<file path="src/rtl/pulse_train_gen_pkg.sv">
// Shared types and constants for the pulse train generator.
// Latency: n/a (declarations only).
// Backpressure: n/a (declarations only).
package pulse_train_gen_pkg;

  typedef enum logic {
    IDLE = 1'b0,
    RUN  = 1'b1
  } state_t;

  localparam int DEF_DIV = 250;
  localparam int DEF_W   = 8;

  // Two guard bits let acc + COUNT_L and WIN_L + 1 be formed without overflow.
  localparam int ACC_GUARD = 2;
  localparam int DEF_ACC_W = DEF_W + ACC_GUARD;

  function automatic int acc_width(input int w);
    return w + ACC_GUARD;
  endfunction

endpackage

</file>
<file path="src/rtl/pulse_train_gen_tick_prescaler.sv">
// Slot prescaler: free-running tick counter 0..DIV-1 while enabled, held at 0 otherwise.
// Latency: decode outputs are combinational from the registered tick count.
// Backpressure: none; counts every CLK while EN is high.
//
// Ports:
//   CLK, RST    - clock and synchronous active-high reset
//   EN          - count enable (block is in RUN)
//   tick_wrap   - tick == DIV-1 (last cycle of a slot)
//   first_half  - tick <  DIV/2 (pulse-high portion of a slot)
//   slot_start  - tick == 0     (first cycle of a slot)
module tick_prescaler #(
  parameter int DIV = 250
) (
  input  logic CLK,
  input  logic RST,
  input  logic EN,
  output logic tick_wrap,
  output logic first_half,
  output logic slot_start
);

  localparam int TW = (DIV > 2) ? $clog2(DIV) : 1;
  localparam logic [TW-1:0] TICK_LAST = TW'(DIV - 1);
  localparam logic [TW-1:0] TICK_HALF = TW'(DIV / 2);

  logic [TW-1:0] tick;

  always_ff @(posedge CLK) begin
    if (RST) begin
      tick <= '0;
    end else if (!EN) begin
      tick <= '0;
    end else if (tick == TICK_LAST) begin
      tick <= '0;
    end else begin
      tick <= tick + TW'(1);
    end
  end

  assign tick_wrap  = (tick == TICK_LAST);
  assign first_half = (tick < TICK_HALF);
  assign slot_start = (tick == '0);

endmodule

</file>
<file path="src/rtl/pulse_train_gen.sv">
// Emits exactly COUNT_L pulses spread over WIN_L+1 slots per window using a DDA accumulator.
// Latency: EN sampled in IDLE -> WIN_STRB and slot 0 on the next CLK; PULSE_OUT decoded from registers.
// Backpressure: none; free-running once started, a window always completes unless RST.
//
// Ports:
//   CLK, RST   - clock and synchronous active-high reset
//   EN         - run request, checked in IDLE and at each window end
//   WIN, COUNT - window length minus 1 (slots) and pulses per window, latched at window start
//   PULSE_OUT  - pulse train, high for the first DIV/2 cycles of each firing slot
//   WIN_STRB   - one-CLK strobe on the first cycle of each window
//   EMITTED    - pulses emitted in the last completed window
//   SAT        - COUNT exceeded WIN+1 for the current window and was clamped
module pulse_train_gen
  import pulse_train_gen_pkg::*;
#(
  parameter int DIV = DEF_DIV,
  parameter int W   = DEF_W
) (
  input  logic         CLK,
  input  logic         RST,
  input  logic         EN,
  input  logic [W-1:0] WIN,
  input  logic [W-1:0] COUNT,
  output logic         PULSE_OUT,
  output logic         WIN_STRB,
  output logic [W-1:0] EMITTED,
  output logic         SAT
);

  localparam int ACC_W = acc_width(W);

  state_t           state;
  logic [W-1:0]     win_l;
  logic [W-1:0]     count_l;
  logic [W-1:0]     slot;
  logic [ACC_W-1:0] acc;
  logic [W-1:0]     fired;
  logic             fire;      // current slot fires

  logic tick_wrap;
  logic first_half;
  logic slot_start;

  tick_prescaler #(
    .DIV(DIV)
  ) u_prescaler (
    .CLK       (CLK),
    .RST       (RST),
    .EN        (state == RUN),
    .tick_wrap (tick_wrap),
    .first_half(first_half),
    .slot_start(slot_start)
  );

  // DDA step for the next slot inside the running window.
  logic [ACC_W-1:0] run_sum;
  logic [ACC_W-1:0] run_span;
  logic             run_fire;
  logic [ACC_W-1:0] run_acc;

  // Values for a fresh window taken straight from the live inputs; acc starts at 0,
  // so slot 0's sum is just the clamped count.
  logic [ACC_W-1:0] new_span;
  logic             new_sat;
  logic [W-1:0]     new_count;
  logic [ACC_W-1:0] new_sum;
  logic             new_fire;
  logic [ACC_W-1:0] new_acc;

  logic window_end;
  logic do_start;

  always_comb begin
    run_sum  = acc + ACC_W'(count_l);
    run_span = ACC_W'(win_l) + ACC_W'(1);
    run_fire = (run_sum >= run_span);
    run_acc  = run_fire ? (run_sum - run_span) : run_sum;

    new_span  = ACC_W'(WIN) + ACC_W'(1);
    new_sat   = (ACC_W'(COUNT) > new_span);
    // When clamping, WIN+1 < COUNT <= 2^W-1, so it fits in W bits.
    new_count = new_sat ? new_span[W-1:0] : COUNT;
    new_sum   = ACC_W'(new_count);
    new_fire  = (new_sum >= new_span);
    new_acc   = new_fire ? (new_sum - new_span) : new_sum;

    window_end = (state == RUN) && tick_wrap && (slot == win_l);
    do_start   = EN && ((state == IDLE) || window_end);
  end

  always_ff @(posedge CLK) begin
    if (RST) begin
      state   <= IDLE;
      win_l   <= '0;
      count_l <= '0;
      slot    <= '0;
      acc     <= '0;
      fired   <= '0;
      fire    <= 1'b0;
      EMITTED <= '0;
      SAT     <= 1'b0;
    end else begin
      // fired already includes the final slot's fire, since it is counted on slot entry.
      if (window_end) begin
        EMITTED <= fired;
      end

      if (do_start) begin
        state   <= RUN;
        win_l   <= WIN;
        count_l <= new_count;
        SAT     <= new_sat;
        slot    <= '0;
        acc     <= new_acc;
        fire    <= new_fire;
        fired   <= W'(new_fire);
      end else if (window_end) begin
        state <= IDLE;
        slot  <= '0;
        acc   <= '0;
        fire  <= 1'b0;
        fired <= '0;
      end else if ((state == RUN) && tick_wrap) begin
        slot  <= slot + W'(1);
        acc   <= run_acc;
        fire  <= run_fire;
        fired <= fired + W'(run_fire);
      end
    end
  end

  // Both decodes use registered state only; no input reaches them combinationally.
  assign PULSE_OUT = (state == RUN) && fire && first_half;
  assign WIN_STRB  = (state == RUN) && (slot == '0) && slot_start;

endmodule

</file>
<file path="config.mk">
export PLATFORM = asap7
export DESIGN_NAME = pulse_train_gen
export DESIGN_NICKNAME = d
export VERILOG_FILES = /design/src/rtl/pulse_train_gen_pkg.sv /design/src/rtl/pulse_train_gen_tick_prescaler.sv /design/src/rtl/pulse_train_gen.sv
export SDC_FILE = /design/constraint.sdc
export NUM_CORES = 1
export LEC_CHECK = 0
export ABC_AREA = 1
export BUFFER_PORTS_ARGS = -buffer_cell BUFx2_ASAP7_75t_R
export CAP_MARGIN = 15
export CORE_MARGIN = 2
export CORE_UTILIZATION = 55
export CORNER = BC
export DETAILED_ROUTE_END_ITERATION = 7
export PLACE_DENSITY = 0.77
export SETUP_SLACK_MARGIN = 20.0
export SLEW_MARGIN = 15
export SYNTH_ARGS = -nofsm -noshare
export SYNTH_HDL_FRONTEND = slang
export SYNTH_HIERARCHICAL = 1
export SYNTH_MINIMUM_KEEP_SIZE = 0
export SYNTH_SLANG_ARGS = --single-unit
</file>
<file path="constraint.sdc">
# times in ps, capacitances in fF
create_clock -name CLK -period 710 [get_ports CLK]
set_clock_uncertainty 10 [all_clocks]
set_input_delay 106.5 -clock CLK [delete_from_list [all_inputs] [get_ports CLK]]
set_output_delay 106.5 -clock CLK [all_outputs]
set_load 1 [all_outputs]
</file>
**Word level (Yosys, flattened, before mapping)**

Index checks and enable logic that the tools add are counted.

- Bits in registers: 61
- Input bits: 19

- Add/subtract/negate cells: 8
- Magnitude comparators: 4
- Eq/ne operators: 2
- Mux-type cells: 14
- Bitwise logic cells: 1
- Reduce and logical (&&, ||, !) cells: 14

Operator list:

| cell | number |
|---|---|
| two-way mux 10 bit | 5 |
| adder 8 x 1 -> 9 bit (second input constant) | 2 |
| adder 8 x 1 -> 8 bit (second input constant) | 2 |
| logical NOT 8 bit | 2 |
| adder 10 x 8 -> 10 bit | 1 |
| >= comparator 10 x 9 -> 1 bit | 1 |
| subtractor 10 x 9 -> 10 bit | 1 |
| subtractor 8 x 9 -> 10 bit | 1 |
| >= comparator 8 x 9 -> 1 bit | 1 |
| > comparator 8 x 9 -> 1 bit | 1 |
| adder 8 x 1 -> 8 bit | 1 |
| equality test 8 bit | 1 |
| equality test 8 bit (second input constant) | 1 |
| less-than comparator 8 x 7 -> 1 bit (second input constant) | 1 |
| two-way mux 1 bit | 8 |
| two-way mux 8 bit | 1 |
| logical AND 1 bit | 7 |
| OR reduction 3 bit | 2 |
| nonzero test 3 bit | 1 |
| nonzero test 2 bit | 1 |
| logical OR 1 bit | 1 |
| inverter 1 bit | 1 |

**Depth between registers and ports, before layout**

Gate-level depths: netlist (run 1).

- Depth after elaboration: 6
- Mapped depth: 17
- Depth with buffers taken out: 16

**Hierarchy**

Netlist (run 1), hierarchy kept.

Modules (own cells, without submodules):

| module | times used | cells an instance | area an instance (um^2) | seq. area each (um^2) |
|---|---|---|---|---|
| pulse_train_gen | 1 | 574 | 67.505 | 15.455 |
| tick_prescaler | 1 | 53 | 6.794 | 2.333 |

**Worst setup path after synthesis (run 1)**

No wires, ideal clock.

- Path kind: input port to flip-flop
- Start point: input WIN[0]
- End point: register acc[2]
- Arrival: 335.4 ps
- Data required time: 684.8 ps
- Path slack: 349.3 ps
- Stages on the path: 15
- Buffers on the path: 1
- Path through: BUFx3 -> NAND2x1 -> NOR2x1 -> AND3x1 -> NAND2x1 -> XOR2x2 -> INVx2 -> NAND2x1 -> NAND3x1 -> NOR2x1 -> OAI21x1 -> NAND2x1 -> NAND2x1 -> AOI21x1 -> AOI21x1

- Longest elaborated chain between the ends: 6
- Elaborated cells on any way between the ends: 7
- Those cells by class: 2 x add/sub; 2 x order compare; 3 x mux

RTL lines:

| item | RTL line | text |
|---|---|---|
| from (decl) | pulse_train_gen.sv:22 | `input logic [W-1:0] WIN,` |
| adder 8 x 1 -> 9 bit * | pulse_train_gen.sv:79 | `new_span = ACC_W'(WIN) + ACC_W'(1);` |
| > comparator 8 x 9 -> 1 bit | pulse_train_gen.sv:80 | `new_sat = (ACC_W'(COUNT) > new_span);` |
| two-way mux 8 bit | pulse_train_gen.sv:82 | `new_count = new_sat ? new_span[W-1:0] : COUNT;` |
| subtractor 8 x 9 -> 10 bit / >= comparator 8 x 9 -> 1 bit (equally long branches) | pulse_train_gen.sv:85, pulse_train_gen.sv:84 |  |
| two-way mux 10 bit * | pulse_train_gen.sv:85 | `new_acc = new_fire ? (new_sum - new_span) : new_sum;` |
| two-way mux 10 bit * | pulse_train_gen.sv:108 | `if (do_start) begin` |
| to (signal assigned) | pulse_train_gen.sv:114 | `acc <= new_acc;` |
| to (signal assigned) | pulse_train_gen.sv:125 | `acc <= run_acc;` |
| to (decl) | pulse_train_gen.sv:36 | `logic [ACC_W-1:0] acc;` |

Mark *: on every way between the ends. The rest lies on a longest branch, timed or not.
A chain may end at the register's enable or synchronous reset.

**Worst setup path after layout (run 1)**

- Start point: register u_prescaler.tick[2]
- End point: register fire

- Longest elaborated chain between the ends: 6
- Elaborated cells on any way between the ends: 8
- Those cells by class: 1 x eq/ne; 2 x mux; 5 x reduce/logical

RTL lines:

| item | RTL line | text |
|---|---|---|
| from (decl) | pulse_train_gen_tick_prescaler.sv:26 | `logic [TW-1:0] tick;` |
| from (signal assigned) | pulse_train_gen_tick_prescaler.sv:36 | `tick <= tick + TW'(1);` |
| equality test 8 bit * | pulse_train_gen_tick_prescaler.sv:40 | `assign tick_wrap = (tick == TICK_LAST);` |
| named net tick_wrap | pulse_train_gen.sv:40 | `logic tick_wrap;` |
| logical AND 1 bit * | pulse_train_gen.sv:87, pulse_train_gen.sv:123 |  |
| logical AND 1 bit | pulse_train_gen.sv:87 | `window_end = (state == RUN) && tick_wrap && (slot == win_l);` |
| logical OR 1 bit | pulse_train_gen.sv:88 | `do_start = EN && ((state == IDLE) \|\| window_end);` |
| logical AND 1 bit | pulse_train_gen.sv:88 |  |
| nonzero test 3 bit (no line) / two-way mux 1 bit (equally long branches) | n/a |  |
| to (signal assigned) | pulse_train_gen.sv:115 | `fire <= new_fire;` |
| to (signal assigned) | pulse_train_gen.sv:126 | `fire <= run_fire;` |
| to (decl) | pulse_train_gen.sv:38 | `logic fire;` |

Mark *: on every way through the listed nets, which the timed path passes. The rest lies on a longest branch.

==> key figures, run 1 <==
Timing
  – Setup tns final: 0 ps
  – Tmin final: 434 ps
  – # setup viols final: 0
  – Max_slew headroom: 57.3%
  – Hold Fails Final Rpt: 0
  – Final slew viol count: 0
  – Final setup margin: 276 ps
  – Max Clk Rate: 2300 MHz
  – WHS: 37.9 ps
  – Worst-Margin Slew: 137 ps
  – Period utilisation layout: 61.2%
  – RSZ-0062 raised after global routing: no

Final layout
  – Core Util, Final: 60.2%
  – Most common cell after layout, fill and taps aside: INVx1
  – Layout Nets: 672
  – Area Overhead vs Synth: 6.24%
  – Fraction of layout cells with a size suffix above 1: 28.1%
  – Commonest non-fill, non-tap cells in the layout: INVx1 (90), NAND2x1 (87), NOR2x1 (64), DFFHQNx1 (61), AOI21x1 (57)
  – ANT cells: 0

Routing
  – Post-DRT Antenna Nets: 0
  – Vias per inst: 6.58
  – 1st-iter DRT viols: 59
  – Pre-antenna DRT Iters: 4
  – Detailed-route via count: 4842
  – DRC Markers: 0
  – Avg WL per Cell: 1.70 um
  – Final wirelength: 1250 um

Logic synthesis
  – Synth Instances: 627
  – Post-synth top area share: 23.9%
  – Mapped Area: 74.3 um^2
  – Ys flop type: DFFHQNx1
  – Largest family of logic cells by synthesized area: simple AND/OR/NAND/NOR gates
  – Adder-cell share of the synthesized area: 2.35%
  – Post-synthesis simple-gate area fraction: 30.1%
  – Yosys warns: 33
  – Register area share after synthesis: 23.9%
  – Avg Cell Area, Syn: 0.119 um^2
  – Xor/xnor share of the synthesized area: 11.5%
  – Seq cells post-synth: 61
  – Post-synth ARST share: 0%
  – Post-synthesis compound-gate area fraction: 23.8%
  – Top cells by area, synth: DFFHQNx1 (24%), NAND2x1 (10%), AOI21x1 (8.9%)
  – Largest area contributor in the synthesized netlist: DFFHQNx1
  – Post-synth cell types: 37
  – Syn_nets: 652

Power and ir drop
  – Leakage: 50.1 nW
  – PwrDens: 5990 mW/mm^2
  – VDD IR max: 2.53 mV

CTS
  – Clock network latency to the later pin of the worst-skew pair: 47 ps
  – CTS Buf Count: 9
  – CTS Hold Bufs: 0
  – Clk sink count: 61
  – CTS H-tree depth: 3
  – Root Driver: BUFx4
  – Deepest clock path buffer count: 2
  – Setup bufs post-CTS: 0
  – CTS tree: done
  – Reg clk slew, reported paths: 16 ps
  – CTS resizes: 0

Status
  – Outcome: finished clean

Flow run
  – Max-Cap Viols: 0

Die
  – Ports: 30
  – Row cnt: 42
  – Die H: 15.6 um
  – Starting density of the core: 56.7%
  – Core area: 131 um^2
  – Die Footprint: 244 um^2
  – Die X: 15.6 um

Place
  – Post-place setup slack: 275 ps
  – Post-DP HPWL: 1050 um
  – Port Buf Inserts: 29
  – Final RePlAce weighted congestion: 0.576

Global routing
  – Global-route wire length before repair: 2110 um
  – GRT Residual Overflow: 0
  – Gr usage total: 6.46%
  – Vias in the first global route: 4536
  – Pin count of the biggest net entering global routing: 24

Setup path
  – Worst path required time: 737 ps
  – Worst Setup End Kind: flip-flop
  – CP Max Fanout: 22
  – Kind of critical path: reg2reg
  – WP data arrival: 462 ps
  – Startpoint types: flip-flop

Worst hold path
  – Hold WC Path Type: reg2reg
[cells in the mapped netlist, drive strengths merged (2+ instances only)]
| cell type | count |
|---|---|
| AND2 | 17 |
| AND3 | 17 |
| AND4 | 3 |
| AO21 | 25 |
| AOI21 | 57 |
| AOI211 | 2 |
| BUF | 20 |
| DFFHQN | 61 |
| FA | 6 |
| INV | 94 |
| MAJ | 4 |
| NAND2 | 91 |
| NAND3 | 12 |
| NOR2 | 77 |
| OA21 | 28 |
| OA211 | 10 |
| OAI21 | 35 |
| OR2 | 7 |
| OR4 | 3 |
| XNOR2 | 15 |
| XOR2 | 38 |
[worst max-delay path, cell delays in order, from the launching register on]
cell and delay, ps:
DFFHQNx1 56, AND2x4 21, NAND2x1 9, NOR2x1 11, INVx1 12, NOR2x1 20
INVx1 9, AO21x1 16, OR4x1 24, NOR2x1 48, NOR2x1 24, NOR2x1 41
INVx1 70, OA21x2 39, AOI21x1 9
[cell type report]
type,instances,area [um^2]
multi-input cells,452,50.4
clock buffers,13,1.78
inverters,94,4.17
repair buffers,29,2.11
clock inverters,3,0.277
flip-flops and latches,61,17.8
well taps,84,2.45
fillers,725,52.1
[layer usage]
metal	share of wire [%]	wire, um	vias to the layer above	GRT usage, %
M3	51	637	174	13.7
M6	0	0	0	0
M5	1.4	17	0	1.44
M7	0	0	-	0
M2	40	505	2636	14.1
M1	-	-	2014	-
M4	7.1	89	18	1.86
[report_power, final]
group          switching, mW  total (mW)  internal (mW)
clock                 0.0523       0.119         0.0664
combinational          0.120       0.205         0.0843
sequential            0.0115       0.150          0.138
total                  0.184       0.473          0.289
[sequential cells by signal, summed over array words and instances, names as in the netlist]
signal and flops:
acc 10, EMITTED 8, count_l 8, fired 8, slot 8, u_prescaler/tick 8
win_l 8, SAT 1, fire 1, state 1
[final timing paths]
path	from	endpoint	slack [ps]	depth (start not counted)
hold / removal	u_prescaler/tick[0]	u_prescaler/tick[0]	38	2
hold reg to reg	u_prescaler/tick[0]	u_prescaler/tick[0]	38	2
setup / recovery	u_prescaler/tick[2]	fire	276	14
setup reg to reg	u_prescaler/tick[2]	fire	276	14
[logic make-up after synthesis]
logic type                 count (synthesis)
and+or+nand+nor                          230
AOI/OAI and AO/OA                        159
buffers and inverters                    114
DFF                                       61
xor gates and xnor gates                  53
adders and majority gates                 10
[stage by stage]
stage,instances,area [um^2],total power [mW]
5_1_grt,736,78.9,0.489
4_1_cts,736,78.9,0.476
2_1_floorplan,627,74.3,0.348
6_report,736,78.9,0.473
3_5_place_dp,720,76.9,0.360
3_3_place_gp,720,76.9,0.358
Power figures use the tool's default switching activity.
==> run 2: changes to the inputs <==
Clock period 710 ps to 440 ps, I/O delays scaled along.
==> key figures, run 2 (synthesis gave the netlist of run 1 again) <==
Setup path
  – Worst path required time: 475 ps (-262 ps)
  – Kind of critical path: reg2reg
  – Reg2reg start: u_prescaler/tick[2]
  – WP data arrival: 419 ps (-43 ps)
  – Startpoint types: flip-flop
  – Slowest stage delay, CP: 62 ps (-8 ps)
  – Worst setup path start: u_prescaler/tick[2]
  – Slowest CP cell: NOR2x1
  – CP Max Fanout: 18 (-18%)
  – Worst Setup End Kind: flip-flop
  – Worst-path cell chain: AND2x4 > NAND2x1 > NOR2x1 > INVx1 > NOR2x1 > INVx1 > AO21x1 > OR4x1 > NOR2x1 > BUFx3 > AO21x1 > NOR2x1 > NAND2x1 > NOR2x2
  – Cell mode on critical path: NOR2x1

Routing
  – DRC Markers: 0 (unchanged)
  – Avg WL per Cell: 1.69 um (-0.14%)
  – Post-DRT Antenna Nets: 0 (unchanged)
  – 1st-iter DRT viols: 59 (unchanged)
  – Pre-antenna DRT Iters: 2 (-2)
  – Detailed-route via count: 4882 (+0.83%)
  – Vias per inst: 6.62 (+0.69%)
  – Final wirelength: 1250 um (unchanged)

Final layout
  – Largest Register: acc
  – ANT cells: 0 (unchanged)
  – Finished Layout Cells: 737 (+0.14%)
  – Layout Nets: 673 (+0.15%)
  – Fraction of layout cells with a size suffix above 1: 28.2% (+0.11 points)
  – Most common cell after layout, fill and taps aside: INVx1
  – Area Overhead vs Synth: 7.10%
  – Largest register FFs: 10 (unchanged)
  – Commonest non-fill, non-tap cells in the layout: INVx1 (90), NAND2x1 (87), NOR2x1 (64), DFFHQNx1 (61), AOI21x1 (57)
  – FF/Latch Area: 17.8 um^2 (unchanged)
  – Filler cells: 648 (-11%)
  – Area of the multi-input gates: 50.4 um^2 (unchanged)

Place
  – Post-DP HPWL: 1040 um (-0.41%)
  – Final RePlAce weighted congestion: 0.575 (-0.21%)
  – Post-Place Cells: 721 (+0.14%)
  – Port Buf Inserts: 29 (unchanged)

Status
  – Outcome: finished clean

Timing
  – Tmin final: 383 ps (-51.1 ps)
  – RSZ-0062 raised after global routing: no
  – Max_slew headroom: 55.8% (-1.5 points)
  – Final slew viol count: 0 (unchanged)
  – Hold Fails Final Rpt: 0 (unchanged)
  – Worst-Margin Slew: 142 ps (+4.96 ps)
  – Period utilisation layout: 87.1% (+26 points)
  – Setup tns final: 0 ps (unchanged)
  – # setup viols final: 0 (unchanged)
  – Max Clk Rate: 2610 MHz (+13%)

Die
  – Starting density of the core: 56.7% (unchanged)
  – Row cnt: 42 (unchanged)
  – Die H: 15.6 um (unchanged)
  – Die Footprint: 244 um^2 (unchanged)
  – Core area: 131 um^2 (unchanged)
  – Die X: 15.6 um (unchanged)
  – Ports: 30 (unchanged)

CTS
  – CTS H-tree depth: 3 (unchanged)
  – Clock network latency to the later pin of the worst-skew pair: 48 ps (+2 ps)
  – Setup bufs post-CTS: 0 (unchanged)
  – CTS tree: done
  – Reg clk slew, reported paths: 19 ps (+3 ps)
  – CTS Buf Count: 9 (unchanged)
  – CTS resizes: 0 (unchanged)
  – Clk sink count: 61 (unchanged)
  – Deepest clock path buffer count: 2 (unchanged)
  – Root Driver: BUFx4
  – CTS Hold Bufs: 0 (unchanged)

Power and ir drop
  – Leakage: 50.9 nW (+1.4%)
  – PwrDens: 10200 mW/mm^2 (+70%)
  – VDD IR max: 3.39 mV (+34%)

Global routing
  – Global-route wire length before repair: 2100 um (-0.52%)
  – GRT Residual Overflow: 0 (unchanged)
  – Pin count of the biggest net entering global routing: 24 (unchanged)
  – Vias in the first global route: 4524 (-0.26%)
  – Gr usage total: 6.46% (about the same)

Worst hold path
  – Min-Delay Startpoint: WIN[2]
  – Hold WC Path Type: in2reg

Flow run
  – Max-Cap Viols: 0 (unchanged)
-- run 2: final cells by class --
| class | count | area share, % |
|---|---|---|
| multi-input combinational | 452 | 63.3 |
| sequential | 61 | 22.4 |
| inverter | 94 | 5.24 |
| clock buffer | 15 | 3.13 |
| tap | 84 | 3.08 |
| timing repair buffer | 30 | 2.77 |
| clock inverter | 1 | 0.147 |
-- run 2: worst max-delay path, delay by kind of cell (launching register included) --
kind / cells / cell delay (ps)
AO/OA/AOI/OAI: 2 / 58
AND/OR/NAND/NOR: 9 / 203
flip-flops: 1 / 56
buffers and inverters: 3 / 49
-- run 2: report_power, final --
part           leakage, nW  switching (mW)  total (mW)  internal (mW)
clock network         2.33          0.0856       0.238          0.152
logic                 38.6           0.193       0.329          0.136
registers             9.95          0.0184       0.241          0.223
-- run 2: worst paths after layout --
kind	slack [ps]	depth (start not counted)	end
worst min-delay path	25	2	win_l[2]
worst min register to register	38	2	fire
worst max register to register	57	14	fired[6]
worst max-delay path	57	14	fired[6]
-- run 2: per-stage QoR --
stage / util, % / setup slack [ps] / hold WS (ps) / instance area [um^2] / power (mW)
finish: 60.7 / 56.6 / 25.4 / 79.6 / 0.808
global route: 60.7 / 41.6 / 23.3 / 79.6 / 0.831
detailed placement: 58.7 / 53.2 / 38.0 / 77.0 / 0.578
CTS: 60.7 / 57.9 / 24.5 / 79.6 / 0.810
global placement: 58.7 / 59.5 / 37.4 / 77.0 / 0.576
floorplan: - / 80.0 / 34.1 / 74.3 / 0.561
-- run 2: routing by layer --
| metal | wire, um | global-route usage [%] | vias up |
|---|---|---|---|
| M7 | 0 | 0 | - |
| M4 | 91 | 1.96 | 18 |
| M6 | 0 | 0 | 0 |
| M2 | 525 | 15.0 | 2666 |
| M3 | 611 | 12.8 | 178 |
| M5 | 21 | 1.61 | 0 |
| M1 | - | - | 2020 |
